File: config.mk
export PLATFORM = ihp-sg13g2
export DESIGN_NAME = light_phase_timer_flat
export DESIGN_NICKNAME = d
export VERILOG_FILES = /design/src/rtl/light_phase_timer_if.sv /design/src/rtl/light_phase_timer.sv /design/src/flat_wrapper.sv
export SDC_FILE = /design/constraint.sdc
export NUM_CORES = 1
export LEC_CHECK = 0
export ABC_CLOCK_PERIOD_IN_PS = 1400
export BUFFER_PORTS_ARGS = -buffer_cell sg13g2_buf_2
export CAP_MARGIN = 20
export CELL_PAD_IN_SITES_DETAIL_PLACEMENT = 1
export CELL_PAD_IN_SITES_GLOBAL_PLACEMENT = 2
export CORE_UTILIZATION = 39
export CTS_CLUSTER_DIAMETER = 60
export DETAILED_ROUTE_END_ITERATION = 8
export PLACE_DENSITY = 0.91
export SLEW_MARGIN = 10
export SYNTH_ARGS = -nofsm -noshare
export SYNTH_HDL_FRONTEND = slang
export SYNTH_SLANG_ARGS = --single-unit
File: constraint.sdc
create_clock -name clk -period 1.4 [get_ports clk]
set_input_delay 0.21 -clock clk [delete_from_list [all_inputs] [get_ports clk]]
set_output_delay 0.21 -clock clk [all_outputs]
set_load 0.005 [all_outputs]
File: src/rtl/light_phase_timer_if.sv
// Phase-timer bus between phase controller and timer.
// Carries bcd_tens/bcd_ones only when LIGHT_TIMER_BCD_EN is defined.
interface light_phase_timer_if #(
  parameter int pCount_width = 5
);
  logic                    en;
  logic                    ctr_load;
  logic [pCount_width-1:0] load_count;
  logic                    light_tick;
  logic                    sec_tick;
  logic [pCount_width-1:0] count_remaining;
`ifdef LIGHT_TIMER_BCD_EN
  logic [3:0]              bcd_tens;
  logic [3:0]              bcd_ones;
`endif

  modport master (
    output en,
    output ctr_load,
    output load_count,
    input  light_tick,
    input  sec_tick,
    input  count_remaining
`ifdef LIGHT_TIMER_BCD_EN
    ,
    input  bcd_tens,
    input  bcd_ones
`endif
  );

  modport slave (
    input  en,
    input  ctr_load,
    input  load_count,
    output light_tick,
    output sec_tick,
    output count_remaining
`ifdef LIGHT_TIMER_BCD_EN
    ,
    output bcd_tens,
    output bcd_ones
`endif
  );
endinterface

File: src/rtl/light_phase_timer.sv
// Per-phase seconds countdown with a one-second prescaler.
// Optional BCD digit outputs under macro LIGHT_TIMER_BCD_EN.
module light_phase_timer #(
  parameter int pClk_Per_Sec = 50000000,
  parameter int pCount_width = 5
) (
  input  logic              clk,
  input  logic              rstb,
  light_phase_timer_if.slave bus
);
  localparam int PW = $clog2(pClk_Per_Sec);
  localparam logic [PW-1:0] PMAX = PW'(pClk_Per_Sec - 1);

  logic [PW-1:0]           pre_cnt;
  logic [pCount_width-1:0] count;
  logic                    sec_tick;
  logic                    zero;

  // pre_cnt is 0 in reset, so sec_tick is low there too
  assign sec_tick = bus.en & (pre_cnt == PMAX);
  assign zero     = (count == '0);

  assign bus.sec_tick        = sec_tick;
  assign bus.light_tick      = sec_tick & zero;
  assign bus.count_remaining = count;

  always_ff @(posedge clk or negedge rstb) begin
    if (!rstb) begin
      pre_cnt <= '0;
      count   <= '0;
    end else if (bus.en) begin
      if (bus.ctr_load) begin
        pre_cnt <= '0;
        count   <= bus.load_count;
      end else begin
        if (sec_tick) begin
          pre_cnt <= '0;
        end else begin
          pre_cnt <= pre_cnt + 1'b1;
        end
        if (sec_tick && !zero) begin
          count <= count - 1'b1;
        end
      end
    end
  end

`ifdef LIGHT_TIMER_BCD_EN
  logic [3:0] bcd_tens;
  logic [3:0] bcd_ones;

  assign bus.bcd_tens = bcd_tens;
  assign bus.bcd_ones = bcd_ones;

  always_ff @(posedge clk or negedge rstb) begin
    if (!rstb) begin
      bcd_tens <= '0;
      bcd_ones <= '0;
    end else if (bus.en) begin
      bcd_tens <= 4'(count / 10);
      bcd_ones <= 4'(count % 10);
    end
  end
`endif

endmodule

File: src/flat_wrapper.sv
// flat-port wrapper written by rule: the top's interface ports become plain ports
module light_phase_timer_flat 
#(
  parameter int pClk_Per_Sec = 50000000,
  parameter int pCount_width = 5
)
  (clk, rstb, bus_en, bus_ctr_load, bus_load_count, bus_light_tick, bus_sec_tick, bus_count_remaining);
  light_phase_timer_if #(.pCount_width(pCount_width)) bus_i ();
  input  logic clk;
  input  logic rstb;
  input wire logic [$bits(bus_i.en)-1:0] bus_en;
  input wire logic [$bits(bus_i.ctr_load)-1:0] bus_ctr_load;
  input wire logic [$bits(bus_i.load_count)-1:0] bus_load_count;
  output wire logic [$bits(bus_i.light_tick)-1:0] bus_light_tick;
  output wire logic [$bits(bus_i.sec_tick)-1:0] bus_sec_tick;
  output wire logic [$bits(bus_i.count_remaining)-1:0] bus_count_remaining;
  assign bus_i.en = bus_en;
  assign bus_i.ctr_load = bus_ctr_load;
  assign bus_i.load_count = bus_load_count;
  assign bus_light_tick = bus_i.light_tick;
  assign bus_sec_tick = bus_i.sec_tick;
  assign bus_count_remaining = bus_i.count_remaining;
  light_phase_timer #(.pClk_Per_Sec(pClk_Per_Sec), .pCount_width(pCount_width)) u_core (.clk(clk), .rstb(rstb), .bus(bus_i));
endmodule
==> metrics.txt, run 1 <==
status completed; clk root buf buf_4; startpoint types flop; total power 2080 uW; I/O pin total 16; Max Slew Vio Count 0; routed len/inst 25.5 um; core area 8620 um2; Layout Nets 321; Synth area leaders dfrbpq_1 (43%), o21ai_1 (5.3%), nand2_1 (5.1%); vias per cell 6.47; TritonCTS clock tree done; Crit path required time 1.51 ns; Syn Inst Count 238; Worst R2R Setup Slack 0.03 ns; power per cell area 486 nW/um2; final WL 7.92 mm; Arr. time, crit path 1.48 ns; Worst-path clk slew 0.04 ns; final core occ 49.6%; clock network latency to the later pin of the worst-skew pair 0.22 ns; total grt overflow 0; worst vdd ir 3.13 mV; share of cells above drive strength 1 17.4%; post-layout minimum cycle time 1.37 ns; # DRC 0; Area Growth Syn to Fin 19.7%; CTS Buffer Depth 2; detailed-route via count 2013; max-fanout violation count 0; Max-Cap Viols 0; Synth Warn # 1; endpoint class of the critical path flop; DR top layer Metal5; CTS Buf Count 9; Syn Nets 247; HPWL after detailed placement 5.82 mm; crit path kind reg -> reg; Die Span Y 131 um; first-iteration detailed-routing DRC count 144; largest area contributor in the netlist dfrbpq_1; critical path peak fanout 3; Metal4 wire len 274 um; clk sink count 31; highest clock rate 0.729 GHz; # setup viols final 0; initial antenna violation count 0; vias in the first global route 2061; number of nets with antenna violations after routing 0; hold crit path type in -> reg; Pre-antenna DRT Iters 4; RSZ-0062 raised after global routing true; Tightest Pin Transition 0.251 ns; main flop type after synthesis dfrbpq_1; Tcrit/Tclk final 97.9%; Die Width 131 um; Synth Cell Area 3570 um2; diode count 0; GR Util All Layers 6.43%; Tap Cells 0; leakage 0.256 uW; I/O Buffers 15; Yosys top cell area share 42.5%; Final GP Congestion 0.494; die area 17100 um2; Slew HR 90.0%; first-pass GRT wire length 12.5 mm; Post-Route Skew 0.00464 ns; row cnt 24; Metal3 WL 3.48 mm; Yosys cell types 32; H-tree levels 3; Metal2 wire length 4.14 mm; largest net degree at the start of global routing 9; final hold violations 0; synthesis-stage register bit count 31; Starting Density 41.4%; register area share after synthesis 42.5%; Avg Inst Size Synth 15.0 um2
cells in the mapped netlist (all sizes together), types with 2 or more instances:
cell type and n:
nor3 12, and2 2, dfrbpq 31, a21o 3, buf 12, inv 14
or4 7, and4 2, a21oi 8, nand3 16, nor4 6, nand4 16
xor2 5, nand3b 4, o21ai 21, mux2 7, nand2 25, or3 4
a22oi 9, nor2b 4, and3 2, or2 7, nor2 16, nand2b 3
report_power, final:
| part | switching (uW) | internal (uW) |
|---|---|---|
| logic | 152 | 110 |
| registers | 48.9 | 1320 |
| clock network | 208 | 236 |
path summary, 6_finish.rpt:
check | from | to | cells after the start
max in group asynchronous | rstb | u_core.pre_cnt[1] | 2
min | bus_load_count[2] | u_core.bus.count_remaining[2] | 3
max reg2reg | u_core.pre_cnt[22] | u_core.pre_cnt[25] | 8
min reg2reg | u_core.pre_cnt[24] | u_core.pre_cnt[24] | 2
max | u_core.pre_cnt[22] | u_core.pre_cnt[25] | 8
min in group asynchronous | rstb | u_core.pre_cnt[22] | 1
metal layers:
layer	up-vias	track usage, %
Metal3	46	9.74
Metal2	932	16.8
Metal4	3	0.0546
Metal1	1032	-
Metal5	-	0
state kept, by name (all words and copies together) (netlist names):
signal,cells
u_core.pre_cnt,26
u_core.bus.count_remaining,5
cell families after synthesis:
family                    count (synthesis)  synth area share [%]
and+or+nand+nor                         126                  34.4
AOI/OAI and AO/OA                        42                  11.6
DFF                                      31                  42.5
buffers and inverters                    26                  5.54
muxes                                     7                  3.56
xor gates and xnor gates                  6                  2.44
cell type report:
type	instances	area, um2
multi-input cells	181	1890
inverters	14	76.2
repair buffers	75	633
flip-flops and latches	31	1530
fillers	631	4350
clock inverters	1	5.44
clock buffers	9	131
worst max-delay path, cell delays in order (launching register included):
cell	delay [ns]
dfrbpq_2	0.20
nand4_1	0.18
buf_1	0.11
buf_2	0.09
buf_1	0.09
or4_1	0.19
or3_1	0.15
a221oi_1	0.15
a21o_1	0.10
per-stage QoR:
stage | std cells | area, um2 | hold WS (ns) | setup slack [ns] | setup TNS, ns
after floorplan | 238 | 3570 | 0.270 | 0.137 | 0
after global routing | 311 | 4270 | 0.165 | -0.0949 | -0.375
after global placement | 284 | 3930 | 0.280 | 0.0882 | 0
after CTS | 298 | 4120 | 0.174 | 0.000849 | 0
after detailed placement | 284 | 3930 | 0.308 | 0.0360 | 0
final | 311 | 4270 | 0.189 | 0.0291 | 0
layout by cell type (no fill, tap or decap), drive strengths merged, types with 7 or more instances in the layout:
| master | netlist | routed |
|---|---|---|
| or4 | 7 | 7 |
| nand2 | 25 | 25 |
| nand3 | 16 | 16 |
| nor2 | 16 | 16 |
| inv | 14 | 15 |
| nand4 | 16 | 16 |
| nor3 | 12 | 12 |
| o21ai | 21 | 21 |
| dfrbpq | 31 | 31 |
| a22oi | 9 | 9 |
| mux2 | 7 | 7 |
| or2 | 7 | 7 |
| a21oi | 8 | 8 |
| buf | 12 | 84 |
repair_timing:
action / CTS / global route
resized for setup: 6 / 15
setup buffers: 5 / 13
hold buffers: 0 / 0
pin swaps: 4 / 19
endpoints found under the setup margin: 2 / 16
gates cloned: 0 / 0
Note: power is estimated with default switching activity, not from simulation.
==> inputs of run 2 (changes only) <==
--- a/config.mk
+++ b/config.mk
@@ -10,6 +10,7 @@
 export CAP_MARGIN = 20
 export CELL_PAD_IN_SITES_DETAIL_PLACEMENT = 1
 export CELL_PAD_IN_SITES_GLOBAL_PLACEMENT = 2
+export CORE_ASPECT_RATIO = 1.4
 export CORE_UTILIZATION = 39
 export CTS_CLUSTER_DIAMETER = 60
 export DETAILED_ROUTE_END_ITERATION = 8
==> metrics.txt, run 2 (same netlist as run 1, synthesis figures left out) <==
status finished, violations left; violated checks setup timing; H-tree levels 3; row cnt 29; post-layout minimum cycle time 1.41 ns; initial antenna violation count 0; Max-Cap Viols 0; Crit path required time 1.19 ns; routed len/inst 24.9 um; highest clock rate 0.711 GHz; Metal4 wire len 309 um; final WL 7.82 mm; hold buffers post-CTS 0; die area 17200 um2; Tcrit/Tclk final 100%; Final GP Congestion 0.486; CTS Buffer Depth 2; clk root buf buf_4; I/O pin total 16; I/O Buffers 15; # setup viols final 1; vias in the first global route 2046; Worst Hold End u_core.pre_cnt[16]; P_int 1660 uW; Sw Ratio 19.6%; Max Slew Vio Count 0; clock network latency to the later pin of the worst-skew pair 0.22 ns; P_sw 405 uW; pre-CTS setup slack -0.0482 ns; Metal2 wire length 4.53 mm; HPWL after detailed placement 5.81 mm; Die Width 116 um; final hold violations 0; reg2reg path depth 9; most frequent cells in the layout buf_1 (48), buf_2 (27), nand2_1 (25); Metal3 WL 2.99 mm; total grt overflow 0; RSZ-0062 raised after global routing true; clock share of power 21.8%; RR Endpoint u_core.bus.count_remaining[0]; Tightest Pin Transition 0.270 ns; Post-Route Skew 0.00512 ns; Die Span Y 148 um; diode count 0; startpoint types flop; core area 8790 um2; largest net degree at the start of global routing 9; Worst-path clk slew 0.04 ns; crit path kind reg -> out; min-delay src bus_ctr_load; reg2reg start u_core.pre_cnt[23]; Layout Nets 324; commonest non-fill, non-tap cell in the layout buf_1; leakage 0.263 uW; share of cells above drive strength 1 16.9%; Largest register FFs 26; Seq pwr share 66.3%; hold crit path type in -> reg; hold path cells 2; vias per cell 6.54; Hold Slack 0.180 ns; detailed-route via count 2053; launch point of the worst path u_core.pre_cnt[23]; critical path peak fanout 4; number of nets with antenna violations after routing 0; Biggest register u_core.pre_cnt; Starting Density 40.6%; Slew HR 89.2%; first-pass GRT wire length 12.9 mm; Area Growth Syn to Fin 19.4%; Arr. time, crit path 1.20 ns; TritonCTS clock tree done; GR Util All Layers 6.67%; # DRC 0; endpoint class of the critical path primary output; clk sink count 31; first-iteration detailed-routing DRC count 110; worst vdd ir 5.65 mV; power per cell area 485 nW/um2; post-layout worst setup margin -0.00579 ns; Tap Cells 0; Logic pwr share 11.9%; Pre-antenna DRT Iters 4; max-fanout violation count 0; CTS Buf Count 9; Worst R2R Setup Slack 0.04 ns
==> run 2: changes by cell type in the layout (fill, tap and decap cells not counted), sizes merged <==
| cell | before | now |
|---|---|---|
| buf | 84 | 87 |
==> run 2: layout make-up <==
type,instances,area [um2]
clock buffer,9,131
multi-input combinational,181,1880
sequential,31,1530
inverter,14,76.2
fill,658,4520
timing repair buffer,78,637
clock inverter,1,5.44
==> run 2: stage by stage <==
stage          util (%)  cell area, um2   TNS, ns  instances  power (uW)
2_1_floorplan         -            3570         0        238        1510
3_3_place_gp       44.7            3930    -0.187        287        1620
4_1_cts            47.1            4140         0        303        2090
6_report           48.5            4260  -0.00579        314        2070
3_5_place_dp       44.7            3930    -0.208        287        1630
5_1_grt            48.5            4260    -0.492        314        2170
==> run 2: timing repair <==
item,CTS,global route
gates cloned,0,0
endpoints found under the setup margin,10,19
pin swaps,5,15
gates resized for setup,6,12
setup buffers,6,11
==> run 2: how the worst max path moves through the flow <==
| stage | to | slack [ns] | cells after the start |
|---|---|---|---|
| 3_5_place_dp | u_core.bus.count_remaining[0] | -0.05 | 7 |
| 3_3_place_gp | u_core.pre_cnt[23] | -0.04 | 7 |
| 6_report | bus_light_tick | -0.006 | 6 |
| 5_1_grt | bus_light_tick | -0.1 | 5 |
| 2_1_floorplan | u_core.pre_cnt[24] | 0.14 | 6 |
| 4_1_cts | bus_light_tick | 0.002 | 6 |
==> run 2: worst max-delay path: stages (launching register included) <==
cell	delay (ns)
dfrbpq_2	0.19
nand4_1	0.12
buf_2	0.12
or2_1	0.14
nor4_2	0.20
and2_1	0.13
buf_2	0.08
==> run 2: power by group through the flow <==
stage	clock, uW	combinational, uW	sequential (uW)
3_3_place_gp	0	238	1380
2_1_floorplan	0	125	1390
3_5_place_dp	0	245	1380
6_report	452	247	1370
4_1_cts	469	247	1370
5_1_grt	508	282	1380
==> run 2: routing by layer <==
layer / vias up / track usage (%) / share of wire [%]
Metal5: - / 0 / 0
Metal4: 0 / 0.0563 / 3.9
Metal3: 56 / 8.96 / 38
Metal2: 958 / 19.2 / 58
Metal1: 1039 / - / -
==> inputs of run 3 (changes only) <==
--- a/config.mk
+++ b/config.mk
@@ -11,10 +11,11 @@
 export CELL_PAD_IN_SITES_DETAIL_PLACEMENT = 1
 export CELL_PAD_IN_SITES_GLOBAL_PLACEMENT = 2
 export CORE_ASPECT_RATIO = 1.4
-export CORE_UTILIZATION = 39
+export CORE_UTILIZATION = 40
+export CTS_BUF_LIST = sg13g2_buf_4
 export CTS_CLUSTER_DIAMETER = 60
 export DETAILED_ROUTE_END_ITERATION = 8
-export PLACE_DENSITY = 0.91
+export PLACE_DENSITY = 0.93
 export SLEW_MARGIN = 10
 export SYNTH_ARGS = -nofsm -noshare
 export SYNTH_HDL_FRONTEND = slang
==> metrics.txt, run 3 (same netlist as run 1, synthesis figures left out) <==
Biggest register u_core.pre_cnt; Post-Route Skew 0.00428 ns; post-layout minimum cycle time 1.35 ns; DR top layer Metal4; final hold violations 0; Tightest Pin Transition 0.241 ns; Tap Cells 0; most frequent cells in the layout buf_1 (45), nand2_1 (24), buf_2 (24); Area Growth Syn to Fin 18.2%; vias in the first global route 2013; status completed; Max-Cap Viols 0; Worst Hold End u_core.bus.count_remaining[0]; die area 16900 um2; final std cells w/o fill 308; H-tree levels 3; hold crit path type in -> reg; Die Width 115 um; Max Slew Vio Count 0; hold path cells 3; commonest non-fill, non-tap cell in the layout buf_1; Placed Area 3910 um2; reg2reg path depth 7; P_sw 399 uW; detailed-route via count 2009; Arr. time, crit path 1.14 ns; Seq pwr share 66.3%; leakage 0.261 uW; Final Cell Area 4220 um2; initial antenna violation count 0; diode count 0; Crit path required time 1.19 ns; Final GP Congestion 0.481; Worst-path clk slew 0.04 ns; # setup viols final 0; HPWL after detailed placement 5.61 mm; RR Endpoint u_core.pre_cnt[19]; pre-CTS setup slack 0.00425 ns; # DRC 0; highest clock rate 0.741 GHz; first-iteration detailed-routing DRC count 164; dpl cells 283; Die Span Y 147 um; crit path kind reg -> out; critical path peak fanout 2; core area 8680 um2; share of cells above drive strength 1 17.9%; Starting Density 41.1%; Layout Nets 318; Pre-antenna DRT Iters 4; min-delay src bus_load_count[0]; reg2reg start u_core.pre_cnt[3]; final WL 7.60 mm; Largest register FFs 26; P_int 1670 uW; routed len/inst 24.7 um; power per cell area 491 nW/um2; clk sink count 31; post-layout worst setup margin 0.0502 ns; Metal3 WL 2.89 mm; startpoint types flop; max-fanout violation count 0; number of nets with antenna violations after routing 0; Slew HR 90.4%; largest net degree at the start of global routing 9; Metal4 wire len 214 um; worst vdd ir 3.46 mV; TritonCTS clock tree done; total negative slack 0 ns; Metal2 wire length 4.50 mm; Tcrit/Tclk final 96.4%; GR Util All Layers 6.50%; vias per cell 6.52; total grt overflow 0; clock share of power 21.2%; clk root buf buf_4; first-pass GRT wire length 12.2 mm; clock network latency to the later pin of the worst-skew pair 0.22 ns; CTS Buf Count 9; Logic pwr share 12.5%; Worst R2R Setup Slack 0.07 ns; Sw Ratio 19.2%; endpoint class of the critical path primary output; row cnt 29; CTS Buffer Depth 2; I/O Buffers 15; I/O pin total 16; RSZ-0062 raised after global routing true
## run 3: cell types whose count changed in the layout (fill, tap and decap cells not counted), sizes merged
| cell | change |
|---|---|
| buf | -6 |
## run 3: layout make-up
| class | count | area (um2) |
|---|---|---|
| clock buffers | 9 | 131 |
| clock inverters | 1 | 5.44 |
| fillers | 647 | 4460 |
| inverters | 14 | 76.2 |
| multi-input cells | 181 | 1870 |
| flip-flops and latches | 31 | 1540 |
| repair buffers | 72 | 597 |
## run 3: routing by layer
layer	global-route usage, %	vias to the layer above
Metal5	0	-
Metal3	9.09	32
Metal2	17.7	945
Metal4	0	0
Metal1	-	1032
## run 3: how the worst max path moves through the flow
stage                                   from                            end  slack (ns)  depth (start not counted)
final                      u_core.pre_cnt[3]                 bus_light_tick        0.05                          6
after global routing       u_core.pre_cnt[3]                 bus_light_tick       -0.05                          6
after floorplan            u_core.pre_cnt[1]             u_core.pre_cnt[24]        0.14                          6
after CTS                 u_core.pre_cnt[20]                 bus_light_tick       0.008                          6
after global placement    u_core.pre_cnt[13]  u_core.bus.count_remaining[1]        0.05                          6
after detailed placement  u_core.pre_cnt[13]  u_core.bus.count_remaining[3]       0.004                          6
## run 3: critical path, stage by stage, from the launching register on
cell and delay, ns:
dfrbpq_1 0.19, nand4_1 0.17, nor2_2 0.11, nand2_2 0.08, nor4_2 0.18, and2_1 0.12, buf_2 0.07
## run 3: timing repair
action,4_1_cts,5_1_grt
hold buffers,0,0
endpoints found under the hold margin,0,0
setup endpoints to repair,2,11
resized for setup,4,20
setup buffers,3,12
pin swaps,3,10
## run 3: through the flow
| stage | power, uW | hold WS, ns | util (%) |
|---|---|---|---|
| 2_1_floorplan | 1510 | 0.270 | - |
| 3_3_place_gp | 1620 | 0.291 | 45.1 |
| 3_5_place_dp | 1630 | 0.298 | 45.1 |
| 4_1_cts | 2070 | 0.173 | 47.1 |
| 5_1_grt | 2170 | 0.163 | 48.6 |
| 6_report | 2070 | 0.184 | 48.6 |
## run 3: power groups by stage
stage | Clock (uW) | Combinational (uW) | Sequential, uW
finish | 440 | 259 | 1370
global route | 495 | 292 | 1380
detailed placement | 0 | 246 | 1380
CTS | 454 | 246 | 1370
floorplan | 0 | 125 | 1390
global placement | 0 | 237 | 1380
